--- config.mk ---
export PLATFORM = ihp-sg13g2
export DESIGN_NAME = adder_op_sequencer_flat
export DESIGN_NICKNAME = d
export VERILOG_FILES = /design/src/rtl/adder_op_sequencer_if.sv /design/src/rtl/adder_op_sequencer.sv /design/src/flat_wrapper.sv
export SDC_FILE = /design/constraint.sdc
export NUM_CORES = 1
export LEC_CHECK = 0
export ABC_AREA = 1
export CORE_MARGIN = 20
export CORE_UTILIZATION = 56
export DETAILED_ROUTE_END_ITERATION = 10
export DONT_BUFFER_PORTS = 1
export PLACE_DENSITY_LB_ADDON = 0.3
export SYNTH_ARGS = -nofsm -noshare
export SYNTH_HDL_FRONTEND = slang
export SYNTH_SLANG_ARGS = --single-unit
--- constraint.sdc ---
create_clock -name clk -period 1 [get_ports clk]
set_input_delay 0.1 -clock clk [delete_from_list [all_inputs] [get_ports clk]]
set_output_delay 0.1 -clock clk [all_outputs]
set_load 0.005 [all_outputs]
--- src/rtl/adder_op_sequencer_if.sv ---
// Operand/result bundle between the GPIO block, the sequencer and the ripple adder.
interface adder_op_sequencer_if #(
   parameter int CNT_W = 8
);
   logic [15:0]      op_word_i;
   logic [7:0]       a_o;
   logic [7:0]       b_o;
   logic [7:0]       sum_i;
   logic             cout_i;
   logic [8:0]       result_o;
   logic             done_o;
   logic             busy_o;
   logic [CNT_W-1:0] op_count_o;

   // Environment side: GPIO word and adder return path.
   modport master (
      output op_word_i, sum_i, cout_i,
      input  a_o, b_o, result_o, done_o, busy_o, op_count_o
   );

   // Sequencer side.
   modport slave (
      input  op_word_i, sum_i, cout_i,
      output a_o, b_o, result_o, done_o, busy_o, op_count_o
   );
endinterface

--- src/rtl/adder_op_sequencer.sv ---
// Waits for the GPIO operand word to settle, launches it to the ripple adder,
// holds it for the evaluation window and captures {carry, sum} with a done pulse.
//
// state   | meaning
// --------+-------------------------------------------------------------
// IDLE    | launched operands match op_q, waiting for a new word
// SETTLE  | candidate word must stay unchanged for SETTLE_CYC cycles
// EVAL    | operands held at the adder for EVAL_CYC cycles
// CAPTURE | one cycle: latch adder result, pulse done, bump op counter
module adder_op_sequencer #(
   parameter int SETTLE_CYC = 4,
   parameter int EVAL_CYC   = 2,
   parameter int CNT_W      = 8
) (
   input logic                 clk,
   input logic                 rst,
   adder_op_sequencer_if.slave bus
);

   localparam int CMAX = (SETTLE_CYC > EVAL_CYC) ? SETTLE_CYC : EVAL_CYC;
   localparam int CW   = (CMAX > 1) ? $clog2(CMAX) : 1;

   localparam logic [CW-1:0] SETTLE_TC = CW'(SETTLE_CYC - 1);
   localparam logic [CW-1:0] EVAL_TC   = CW'(EVAL_CYC - 1);

   typedef enum logic [1:0] {
      IDLE    = 2'd0,
      SETTLE  = 2'd1,
      EVAL    = 2'd2,
      CAPTURE = 2'd3
   } state_t;

   state_t        state;
   logic [15:0]   op_q;
   logic [15:0]   cand;
   logic [CW-1:0] cnt;

   // Single sampling point for the asynchronously written GPIO word.
   always_ff @(posedge clk) begin
      if (rst) op_q <= 16'h0000;
      else     op_q <= bus.op_word_i;
   end

   // Sequencing FSM with registered operand, result and status outputs.
   always_ff @(posedge clk) begin
      if (rst) begin
         state          <= IDLE;
         cnt            <= '0;
         cand           <= 16'h0000;
         bus.a_o        <= 8'h00;
         bus.b_o        <= 8'h00;
         bus.result_o   <= 9'h000;
         bus.done_o     <= 1'b0;
         bus.op_count_o <= '0;
      end else begin
         bus.done_o <= 1'b0;
         case (state)
            IDLE: begin
               if (op_q != {bus.b_o, bus.a_o}) begin
                  cand  <= op_q;
                  cnt   <= '0;
                  state <= SETTLE;
               end
            end
            SETTLE: begin
               if (op_q != cand) begin
                  cand <= op_q;
                  cnt  <= '0;
               end else if (cnt == SETTLE_TC) begin
                  bus.a_o <= cand[7:0];
                  bus.b_o <= cand[15:8];
                  cnt     <= '0;
                  state   <= EVAL;
               end else begin
                  cnt <= cnt + 1'b1;
               end
            end
            EVAL: begin
               if (cnt == EVAL_TC) state <= CAPTURE;
               else                cnt   <= cnt + 1'b1;
            end
            CAPTURE: begin
               // Carry comes straight from the adder; no local re-add.
               bus.result_o   <= {bus.cout_i, bus.sum_i};
               bus.done_o     <= 1'b1;
               bus.op_count_o <= bus.op_count_o + CNT_W'(1);
               state          <= IDLE;
            end
            default: state <= IDLE;
         endcase
      end
   end

   // Busy is a pure decode of the state register.
   assign bus.busy_o = (state != IDLE);

endmodule

--- src/flat_wrapper.sv ---
// flat-port wrapper written by rule: the top's interface ports become plain ports
module adder_op_sequencer_flat 
#(
   parameter int SETTLE_CYC = 4,
   parameter int EVAL_CYC   = 2,
   parameter int CNT_W      = 8
)
  (clk, rst, bus_op_word_i, bus_sum_i, bus_cout_i, bus_a_o, bus_b_o, bus_result_o, bus_done_o, bus_busy_o, bus_op_count_o);
  adder_op_sequencer_if #(.CNT_W(CNT_W)) bus_i ();
  input logic clk;
  input logic rst;
  input wire logic [$bits(bus_i.op_word_i)-1:0] bus_op_word_i;
  input wire logic [$bits(bus_i.sum_i)-1:0] bus_sum_i;
  input wire logic [$bits(bus_i.cout_i)-1:0] bus_cout_i;
  output wire logic [$bits(bus_i.a_o)-1:0] bus_a_o;
  output wire logic [$bits(bus_i.b_o)-1:0] bus_b_o;
  output wire logic [$bits(bus_i.result_o)-1:0] bus_result_o;
  output wire logic [$bits(bus_i.done_o)-1:0] bus_done_o;
  output wire logic [$bits(bus_i.busy_o)-1:0] bus_busy_o;
  output wire logic [$bits(bus_i.op_count_o)-1:0] bus_op_count_o;
  assign bus_i.op_word_i = bus_op_word_i;
  assign bus_i.sum_i = bus_sum_i;
  assign bus_i.cout_i = bus_cout_i;
  assign bus_a_o = bus_i.a_o;
  assign bus_b_o = bus_i.b_o;
  assign bus_result_o = bus_i.result_o;
  assign bus_done_o = bus_i.done_o;
  assign bus_busy_o = bus_i.busy_o;
  assign bus_op_count_o = bus_i.op_count_o;
  adder_op_sequencer #(.SETTLE_CYC(SETTLE_CYC), .EVAL_CYC(EVAL_CYC), .CNT_W(CNT_W)) u_core (.clk(clk), .rst(rst), .bus(bus_i));
endmodule
# [Word-level counts from Yosys, hierarchy flattened]
# Cells that the tools add are included.
[totals] register_bits=70 input_bits=27 output_inout_bits=35 wordCells=47
[classes] add_sub_neg=2 n_eq_ne=13 muxes=14 bitwise_logic=1 reduce_logical=8
[ops] op="two-way mux 16 bit" count=2
[ops] op="inequality test 16 bit" count=2
[ops] op="case mux 16 bit (2 select lines)" count=1
[ops] op="two-way mux 2 bit" count=8
[ops] op="AND reduction 3 bit" count=3
[ops] op="adder 8 x 1 -> 8 bit (second input constant)" count=1
[ops] op="inequality test 2 x 1 -> 1 bit (second input constant)" count=4
[ops] op="case mux 2 bit (4 select lines)" count=1
[ops] op="equality test 2 bit (second input constant)" count=3
[ops] op="case mux 2 bit (3 select lines)" count=1
[ops] op="equality test 2 x 1 -> 1 bit (second input constant)" count=2
[ops] op="inequality test 2 bit (second input constant)" count=2
[ops] op="AND reduction 4 bit" count=1
[ops] op="nonzero test 2 bit" count=2
[ops] op="nonzero test 3 bit" count=1
[ops] op="adder 2 x 1 -> 2 bit (second input constant)" count=1
[ops] op="zero test 2 bit" count=1
[ops] op="two-way mux 1 bit" count=1
[ops] op="inverter 1 bit" count=1

# [Longest topological paths before layout]
# Gate-level depths: netlist of the first run.
[depth] ltp_word=4 ltp_mapped=13 mapped_depth_nobuf=11

# [Worst setup path after synthesis of the first run]
# Ideal clock, no wire load.
[synth_timing] path_type="register -> register" start="register u_core.cand[9]" end="register u_core.cand[10]" setup_time_ps=117 arrival_ps=1001 required_time_ps=883 path_slack_ps=-119 stages_incl_launch_ff=12 path_buffers=2 synth_period_minus_slack_ps=1119 path_cell_list="dfrbpq_1 -> xnor2_1 -> nand2_1 -> nor2_1 -> nand2_1 -> nor2_2 -> nand2_2 -> and2_1 -> buf_4 -> buf_8 -> nor2_2 -> nor2_1"
[synth_via] elab_chain_cells=3
[synth_rtl] item="start, declared" line="adder_op_sequencer.sv:35" text="logic [15:0] cand;"
[synth_rtl] item="start signal, assigned" line="adder_op_sequencer.sv:60" text="cand <= op_q;"
[synth_rtl] item="start signal, assigned" line="adder_op_sequencer.sv:67" text="cand <= op_q;"
[synth_rtl] item="inequality test 16 bit" line="adder_op_sequencer.sv:66" text="if (op_q != cand) begin"
[synth_rtl] item="inequality test 2 x 1 -> 1 bit (no source line)"
[synth_rtl] item="AND reduction 3 bit (no source line)"
# Every way passes these cells.
# A chain may end at the register's enable or synchronous reset.

# [Final worst setup path of the first run]
[layout_timing] start="register u_core.op_q[12]" end="register u_core.cand[11]"
[layout_via] elab_chain_cells=3 elab_cells_between_ends=5 classes_between="eq/ne: 4; reduce/logical: 1"
[layout_rtl] item="start, declared" line="adder_op_sequencer.sv:34" text="logic [15:0] op_q;"
[layout_rtl] item="start signal, assigned" line="adder_op_sequencer.sv:41" text="else op_q <= bus.op_word_i;"
[layout_rtl] item="inequality test 16 bit, on equally long branches" line="adder_op_sequencer.sv:66, adder_op_sequencer.sv:59"
[layout_rtl] item="inequality test 2 x 1 -> 1 bit (no source line)"
[layout_rtl] item="AND reduction 3 bit (no source line) (*)"
# Every way passes the cells marked *; elsewhere a longest branch is shown, timed or not.

==> key figures, run 1 <==
Run status
  • Status: finished, violations left
  • Violated checks: max-fanout violations, negative setup slack

Clocking
  • CTS sink cnt: 70
  • CTS Buf Count: 17
  • H-tree lvl count: 4
  • Root buffer cell: buf_4
  • Worst-skew pair later-pin latency: 330 ps
  • CTS tree: built
  • Reg clk slew, reported paths: 30 ps
  • CTS max path bufs: 2

Timing
  • Worst slew pin tran: 195 ps
  • RSZ-0062 raised after global routing: true
  • Final setup margin: -247 ps
  • Final hold vios: 0
  • Fin crit period: 1250 ps
  • Final setup vio count: 38
  • Slew margin rel.: 92.2%
  • Fmax: 802 MHz
  • Total Negative Setup Slacks: -7240 ps
  • Max-fanout violation count: 1
  • Fin. max-slew vios: 0
  • Crit share post-route: 125%
  • Worst Clk Skew: 6.04 ps

Final layout
  • Antenna Cells: 0
  • Area grow syn2layout: 40.3%
  • Share of layout cells above drive strength 1: 22.0%
  • Commonest non-fill, non-tap cells in the layout: 86 x buf_1, 70 x tiehi, 48 x inv_1
  • Finished Layout Cells: 591
  • Commonest non-fill, non-tap cell in the layout: buf_1
  • Final net count: 605

Die
  • Die W: 145 um
  • Rows: 26
  • IO Pins: 62
  • Die height: 145 um
  • Core area: 0.0102 mm2
  • Tap cells: 0
  • Initial Util: 60.0%
  • Total die area: 0.0209 mm2

Logic synthesis
  • Syn Area/Cell: 16.3 um2
  • Mapped cell area: 0.00614 mm2
  • Syn. warnings: 1
  • Yosys reg bits: 70
  • Sequential cell area fraction in the yosys report: 55.9%
  • Top FF cell, synth: dfrbpq_1
  • Post-Synthesis Cells: 377
  • Cell variety after synth: 22

Global routing
  • GRT Overall Usage: 8.27%
  • Metal2 Resource Use GR: 22.3%
  • Number of global-route vias before repair: 3,042
  • Overflow after GRT: 0
  • Metal3 GRT Util: 11.9%
  • Largest net degree at the start of global routing: 22
  • Metal4 Use GR: 0.196%
  • Initial antenna violation count: 0
  • GR peak layer: Metal2
  • First-pass GRT wire length: 19,700 um

Power and ir drop
  • Internal Power: 5.33 mW
  • Flop pwr share: 61.6%
  • Power Dens Cells: 735 mW/mm2
  • VDD IR-drop max: 6400 uV
  • Leakage Power: 173 nW
  • Switch share: 15.8%
  • Clock share of power: 32.9%
  • Gate power share: 5.5%
  • Psw: 0.998 mW

Flow run
  • Max-Cap Viols: 0

Drt
  • Vias per cell: 4.94
  • DRT iter0 DRCs: 143
  • Wire per inst: 21.3 um
  • Vias: 2,922
  • Post-Route WL: 12,600 um
  • Remaining DRCs: 0
  • Routed Antenna Nets: 0
  • Drt first pass iters: 4

Critical path
  • Crit. End Element: flop
  • Max FO, Critical Path: 5
  • Critical R2R Capture: u_core.cand[11]
  • Crit-path cells: xnor2_1 > nand2_1 > nor2_2 > nand2_2 > nor2_2 > buf_2 > nand2_2 > and2_2 > buf_8 > nor2_2 > nor2_2
  • Most common cell on crit path: nor2_2
  • Setup CP Type: reg -> reg
  • Startpoint types: flop
  • Reg2reg path depth: 11
  • CP arrival: 1470 ps
  • CP max stage delay: 200 ps
  • R2R setup slack: -250 ps
  • CP max stage cell: dfrbpq_2
  • Data required time of the critical path: 1220 ps
  • Reg2reg start: u_core.op_q[12]

Worst hold path
  • Hold Crit Depth: 2
  • Hold Crit Class: in -> reg
  • Min-Delay Endpoint: u_core.state[1]
  • Worst hold start: rst

Placement
  • PortBufs: 0
  • Final GP Congestion: 0.525
  • Placed Cells: 521
  • DP HPWL: 8700 um
metal layers:
metal,routed length (um),part of all wire [%]
Metal5,0,0
Metal4,372,3.0
Metal3,4990,40
Metal2,7210,57
synth_stat cells, drive strengths merged (7+ instances only):
| cell | count | area share, % |
|---|---|---|
| dfrbpq | 70 | 56 |
| nand3b | 13 | 2.7 |
| nor3 | 10 | 1.5 |
| inv | 42 | 3.8 |
| xnor2 | 24 | 5.7 |
| nand3 | 7 | 1.0 |
| buf | 17 | 2.5 |
| nor2 | 60 | 7.9 |
| o21ai | 27 | 4.0 |
| nand2 | 48 | 5.8 |
| nor2b | 21 | 3.3 |
| a21oi | 30 | 4.4 |
registers in the layout, summed over array words and instances (netlist names):
| name | flops |
|---|---|
| u_core.cnt | 2 |
| u_core.bus.a_o | 8 |
| u_core.cand | 16 |
| u_core.bus.b_o | 8 |
| u_core.op_q | 16 |
| u_core.state | 2 |
| u_core.bus.done_o | 1 |
| u_core.bus.op_count_o | 8 |
| u_core.bus.result_o | 9 |
worst max-delay path, delay by kind of cell (launching register included):
family,cells,cell delay [ps]
simple gates,8,650
flops,1,200
buf+inv,2,190
xor+xnor,1,90
worst max path at each step:
stage	slack, ps	depth (start not counted)	endpoint	startpoint
finish	-250	11	u_core.cand[11]	u_core.op_q[12]
global route	-330	11	u_core.cand[9]	u_core.op_q[2]
CTS	-200	10	u_core.bus.a_o[5]	u_core.cand[3]
detailed placement	-280	10	u_core.bus.a_o[5]	u_core.op_q[9]
global placement	-230	10	u_core.bus.b_o[6]	u_core.op_q[9]
floorplan	-100	11	u_core.cand[10]	u_core.op_q[5]
cells by family after synthesis:
logic type | synth area share (%)
AND/OR/NAND/NOR | 22.4
flip-flops | 55.9
buffers and inverters | 6.30
AO/OA/AOI/OAI | 8.42
XOR/XNOR | 6.86
other | 0.118
repair_timing:
| action | CTS | global route |
|---|---|---|
| hold buffers | 26 | 0 |
| endpoints found under the hold margin | 38 | 0 |
| endpoints found under the setup margin | 38 | 50 |
| gates cloned | 0 | 0 |
| pin swaps | 21 | 21 |
| setup buffers | 14 | 4 |
| gates resized for setup | 49 | 23 |
power groups by stage:
stage	clock network [mW]	registers [mW]	logic [mW]
after floorplan	0	3.93	0.173
after global placement	0	3.92	0.233
after detailed placement	0	3.93	0.238
after CTS	2.10	3.90	0.327
after global routing	2.21	3.90	0.382
final	2.08	3.90	0.346
metrics by stage:
step / setup WS [ps] / instance area, um2 / utilization [%] / power (mW) / hold slack, ps
after floorplan: -95.9 / 6780 / - / 4.10 / 190
after global placement: -233 / 7300 / 71.3 / 4.16 / 165
after detailed placement: -281 / 7300 / 71.3 / 4.17 / 164
after CTS: -205 / 8510 / 83.1 / 6.33 / 175
after global routing: -327 / 8610 / 84.1 / 6.50 / 169
final: -247 / 8610 / 84.1 / 6.33 / 154
final cells by class:
cell class	instances	area (um2)
Clock buffer	22	428
Clock inverter	10	54.4
Fill cell	363	1630
Inverter	42	236
Multi-Input combinational cell	247	2480
Sequential cell	70	3480
Tie cell	70	508
Timing Repair Buffer	130	1420
Power figures use the tool's default switching activity.
==> run 2: changes to the inputs <==
ABC_AREA = 0   (was 1)
CORE_MARGIN = 18   (was 20)
CORE_UTILIZATION = 55   (was 56)
==> run 2 against run 1 <==
Against the previous run:
- the run ends with negative hold slack, max-fanout violations, negative setup slack unresolved
- clock skew decreased by 2.6 ps
- combinational power decreased by 21%
- via count decreased by 12%
- count of clock-buffer cells in the layout unchanged
- fmax decreased by 11%
- register-to-register slack got worse by 150 ps
==> key figures, run 2 <==
Critical path
  • Reg2reg start: u_core.cand[10]
  • Crit. End Element: flop
  • CP max stage cell: dfrbpq_2
  • Max FO, Critical Path: 7
  • Most common cell on crit path: nand4_1
  • Reg2reg path depth: 8
  • R2R setup slack: -400 ps
  • Critical R2R Capture: u_core.bus.a_o[5]
  • CP max stage delay: 190 ps
  • Last element of the critical path: u_core.bus.a_o[5]
  • CP arrival: 1610 ps
  • Setup CP Type: reg -> reg
  • Data required time of the critical path: 1220 ps
  • Startpoint types: flop
  • Crit-path cells: xnor2_1 > nand4_1 > nor4_2 > nand4_1 > buf_2 > buf_8 > mux2_1 > and2_1
  • Setup crit start: u_core.cand[10]

Timing
  • RSZ-0062 raised after global routing: true
  • Fin crit period: 1400 ps
  • Final setup vio count: 36
  • Crit share post-route: 140%
  • Slew margin rel.: 92.2%
  • Final hold vios: 36
  • Fmax: 717 MHz
  • Worst slew pin tran: 196 ps
  • Total Negative Setup Slacks: -12,610 ps
  • Worst Clk Skew: 3.42 ps
  • Max-fanout violation count: 1
  • Tightest hold margin: -183 ps
  • Final setup margin: -396 ps
  • Fin. max-slew vios: 0

Logic synthesis
  • Largest cells by area after synthesis: dfrbpq_1 58%, xnor2_1 8.6%, mux2_1 4.9%, nand2_1 4.7%, a21oi_1 4.0%
  • Sequential cell area fraction in the yosys report: 58.2%
  • Syn. warnings: 1
  • Post-Synthesis Cells: 306
  • Syn Area/Cell: 19.2 um2
  • Mapped cell area: 0.00589 mm2
  • Top FF cell, synth: dfrbpq_1
  • Yosys reg bits: 70
  • Cell variety after synth: 27
  • Synth top cells by count: 70 x dfrbpq_1, 38 x nand2_1, 35 x xnor2_1
  • Largest area contributor in the netlist: dfrbpq_1
  • Post-synth top area share: 58.2%
  • Most frequent cell after synthesis: dfrbpq_1

Placement
  • DP HPWL: 8260 um
  • PortBufs: 0
  • Final GP Congestion: 0.492
  • DP Area: 0.00697 mm2

Final layout
  • Antenna Cells: 0
  • Largest regs: u_core.cand: 16 flops, u_core.op_q: 16 flops, u_core.bus.result_o: 9 flops
  • Fin util: 77.0%
  • Commonest non-fill, non-tap cell in the layout: tiehi
  • Area grow syn2layout: 37.7%
  • Share of layout cells above drive strength 1: 14.4%
  • Final Instance Area: 0.00811 mm2
  • Commonest non-fill, non-tap cells in the layout: 70 x tiehi, 66 x buf_1, 52 x dfrbpq_1
  • Final net count: 514

Global routing
  • Initial antenna violation count: 0
  • First-pass GRT wire length: 18,100 um
  • Largest net degree at the start of global routing: 55
  • Overflow after GRT: 0
  • GRT Overall Usage: 8.47%
  • Number of global-route vias before repair: 2,717

Die
  • Tap cells: 0
  • Die height: 139 um
  • Die W: 139 um
  • Total die area: 0.0195 mm2
  • Rows: 27
  • Core area: 0.0105 mm2
  • Initial Util: 55.9%
  • IO Pins: 62

Worst hold path
  • Hold Crit Depth: 1
  • Hold Crit Class: in -> reg

Clocking
  • CTS tree: built
  • Reg clk slew, reported paths: 30 ps
  • CTS Buf Count: 17
  • Cts hold-fix bufs: 27
  • CTS sink cnt: 70
  • H-tree lvl count: 4
  • CTS max path bufs: 2
  • Root buffer cell: buf_4
  • Worst-skew pair later-pin latency: 340 ps

Drt
  • Vias: 2,560
  • Remaining DRCs: 0
  • Routed Antenna Nets: 0
  • Wire per inst: 22.4 um
  • Drt first pass iters: 4
  • DRT iter0 DRCs: 115
  • Post-Route WL: 11,200 um
  • Vias per cell: 5.12

Run status
  • Status: finished, violations left
  • Violated checks: negative hold slack, max-fanout violations, negative setup slack

Power and ir drop
  • Leakage Power: 210 nW
  • VDD IR-drop max: 6860 uV
  • Power Dens Cells: 771 mW/mm2

Flow run
  • Max-Cap Viols: 0
[run 2: cell count changes after synthesis, moves of 11 or more]
cell | previous run | this run
mux2_1 | 0 | 16
nor2_2 | 13 | 0
xnor2_1 | 24 | 35
nand3b_1 | 13 | 1
nor2_1 | 47 | 14
nand4_1 | 0 | 11
and2_1 | 2 | 18
o21ai_1 | 27 | 0
inv_1 | 41 | 4
nand2b_1 | 0 | 19
[run 2: stage by stage]
stage | power [mW] | setup WS (ps) | std cells
global placement | 4.11 | -395 | 437
detailed placement | 4.11 | -403 | 437
CTS | 6.27 | -380 | 500
floorplan | 4.07 | -277 | 375
global route | 6.45 | -510 | 500
finish | 6.25 | -396 | 500
[run 2: how the worst min path moves through the flow]
stage	startpoint	slack, ps	to
6_report	rst	-180	u_core.cand[15]
3_5_place_dp	rst	180	u_core.bus.op_count_o[0]
3_3_place_gp	rst	170	u_core.bus.op_count_o[1]
2_1_floorplan	bus_op_word_i[11]	190	u_core.op_q[11]
5_1_grt	rst	-180	u_core.bus.op_count_o[0]
4_1_cts	rst	-170	u_core.bus.op_count_o[0]
[run 2: power by group]
part | internal [mW] | total (mW) | switching [mW]
Sequential | 3.86 | 3.89 | 0.0292
Combinational | 0.149 | 0.273 | 0.124
Clock | 1.29 | 2.09 | 0.796
[run 2: what timing repair did]
| item | CTS | global route |
|---|---|---|
| hold endpoints to repair | 56 | 36 |
| setup buffers | 4 | 0 |
| resized for setup | 18 | 13 |
| endpoints found under the setup margin | 38 | 40 |
| pin swaps | 15 | 10 |
[run 2: cell families (layout without fill, tap and decap cells)]
logic type             count (synthesis)  after routing  synth area share [%]
AO/OA/AOI/OAI                         33             33                  5.54
XOR/XNOR                              40             40                  9.86
buffers and inverters                 20            145                  2.77
flip-flops                            70             70                  58.2
multiplexers                          16             16                  4.93
other                                  1             70                 0.123
AND/OR/NAND/NOR                      126            126                  18.5
[run 2: cell type report]
cell class	count	area [um2]
inverters	4	21.8
tie cells	70	508
clock buffers	22	428
flip-flops and latches	70	3460
multi-input cells	215	2360
repair buffers	109	1270
clock inverters	10	54.4
fillers	427	2420
[run 2: layer usage]
layer	routed length, um	vias up	track usage (%)
Metal4	140	2	0
Metal1	-	1378	-
Metal2	6610	1145	23.5
Metal3	4450	35	11.8
Metal5	4	-	0
[run 2: critical path: cells and delay by family (launching register included)]
family,cells,cell delay [ps]
xor gates and xnor gates,1,120
DFF,1,190
muxes,1,130
buffers and inverters,2,220
and+or+nand+nor,4,610
==> run 3: changes to the inputs <==
==> constraint.sdc (replaced) <==
create_clock -name clk -period 1 [get_ports clk]
set_input_delay 0.1 -clock clk [delete_from_list [all_inputs] [get_ports clk]]
set_output_delay 0.1 -clock clk [all_outputs]
set_load 0.1 [all_outputs]
==> run 3 against run 2 <==
Against the previous run:
- the flow still finishes with violations (negative hold slack, max-fanout violations, negative setup slack)
- global-route usage is 0.13 points higher
- flip-flop and latch count unchanged
- critical path depth increased by 1
- worst setup slack got worse by 55 ps
- register-to-register slack got worse by 50 ps
- count of clock-buffer cells in the layout decreased by 3
- critical endpoint is now u_core.cand[5]
==> key figures, run 3 (synthesized netlist as in run 2, its figures left out) <==
Run status
  • Status: finished, violations left
  • Violated checks: negative hold slack, max-fanout violations, negative setup slack

Final layout
  • Filler instances: 401
  • Commonest non-fill, non-tap cell in the layout: tiehi
  • Fin util: 78.3%
  • Commonest non-fill, non-tap cells in the layout: 70 x tiehi, 58 x buf_1, 42 x buf_2
  • Share of layout cells above drive strength 1: 20.5%
  • Largest regs: u_core.cand: 16 flops, u_core.op_q: 16 flops, u_core.bus.result_o: 9 flops
  • Area grow syn2layout: 40.0%
  • Antenna Cells: 0
  • Final net count: 540

Power and ir drop
  • VDD IR-drop max: 14,300 uV
  • Power Dens Cells: 754 mW/mm2
  • Leakage Power: 210 nW

Clocking
  • CTS sink cnt: 70
  • H-tree lvl count: 4
  • CTS tree: built
  • CTS Buf Count: 17
  • CTS max path bufs: 2
  • Root buffer cell: buf_4
  • Worst-skew pair later-pin latency: 330 ps
  • Reg clk slew, reported paths: 30 ps

Global routing
  • Number of global-route vias before repair: 2,793
  • Overflow after GRT: 0
  • Largest net degree at the start of global routing: 55
  • Initial antenna violation count: 0
  • GRT Overall Usage: 8.60%
  • First-pass GRT wire length: 18,300 um

Drt
  • Drt first pass iters: 4
  • Wire per inst: 22.1 um
  • Metal4 wire len: 390 um
  • Max Used Layer: Metal5
  • Metal3 wire length: 4440 um
  • Vias per cell: 5.08
  • Remaining DRCs: 0
  • Post-Route WL: 11,600 um
  • DRT iter0 DRCs: 222
  • Vias: 2,657
  • Metal2 wire length: 6720 um
  • Routed Antenna Nets: 0

Critical path
  • Max FO, Critical Path: 6
  • CP arrival: 1650 ps
  • Startpoint types: flop
  • Crit. End Element: flop
  • Data required time of the critical path: 1200 ps
  • Setup CP Type: reg -> reg

Placement
  • DP HPWL: 8150 um
  • PortBufs: 0
  • Worst slack, placed: -478 ps
  • Final GP Congestion: 0.510

Timing
  • Worst slew pin tran: 448 ps
  • RSZ-0062 raised after global routing: true
  • Fin. max-slew vios: 0
  • Fmax: 689 MHz
  • Worst Clk Skew: 9.84 ps
  • Max-fanout violation count: 1
  • Tightest hold margin: -176 ps
  • Fin crit period: 1450 ps
  • Final setup margin: -451 ps
  • Slew margin rel.: 82.1%
  • Crit share post-route: 145%
  • Final setup vio count: 37
  • Final hold vios: 37

Die
  • Initial Util: 55.9%
  • Die W: 139 um
  • Rows: 27
  • Total die area: 0.0195 mm2
  • Die height: 139 um
  • IO Pins: 62
  • Core area: 0.0105 mm2
  • Tap cells: 0

Worst hold path
  • Hold Crit Class: in -> reg

Flow run
  • Max-Cap Viols: 0
[run 3: area by class of cell]
cell class / count / area, um2 / share of cell area, %
clock buffer: 19 / 406 / 4.93
sequential: 70 / 3490 / 42.3
tie: 70 / 508 / 6.16
inverter: 4 / 21.8 / 0.264
timing repair buffer: 135 / 1440 / 17.5
clock inverter: 10 / 54.4 / 0.660
multi-input combinational: 215 / 2330 / 28.3
[run 3: path summary, 6_finish.rpt]
path                          startpoint  cells past startpoint                      to  slack, ps
setup reg to reg         u_core.op_q[11]                      9          u_core.cand[5]       -450
setup / recovery         u_core.op_q[11]                      9          u_core.cand[5]       -450
hold reg to reg   u_core.bus.result_o[6]                      2  u_core.bus.result_o[6]        290
hold / removal                       rst                      1  u_core.bus.result_o[6]       -180
[run 3: worst max-delay path: stages (launching register included)]
cell and delay, ps:
dfrbpq_1 180, buf_2 80, xnor2_1 130, nand4_1 210, nor4_2 210, a221oi_1 130
buf_4 120, buf_8 80, nand2b_2 110, a21oi_2 80
[run 3: where the power goes]
part           switching [mW]  total [mW]  internal, mW
Clock                   0.776        2.03          1.26
Combinational           0.139       0.297         0.158
Sequential             0.0250        3.89          3.86
Total                   0.940        6.21          5.27
[run 3: through the flow]
| stage | TNS (ps) | power [mW] | instances | area (um2) |
|---|---|---|---|---|
| final | -14640 | 6.21 | 523 | 8240 |
| after global routing | -18360 | 6.40 | 523 | 8240 |
| after CTS | -12640 | 6.22 | 519 | 8140 |
| after detailed placement | -14910 | 4.12 | 455 | 7050 |
| after global placement | -14660 | 4.12 | 455 | 7050 |
| after floorplan | -10320 | 4.07 | 375 | 6510 |
[run 3: timing repair]
item	CTS	global route
setup endpoints to repair	52	62
pin swaps	23	9
gates resized for setup	29	25
setup buffers	10	6
hold buffers	27	1
endpoints found under the hold margin	53	38
[run 3: routing by layer]
metal	GRT usage (%)	up-vias
Metal2	23.6	1170
Metal3	12.0	66
Metal5	0	-
Metal1	-	1419
Metal4	0.362	2
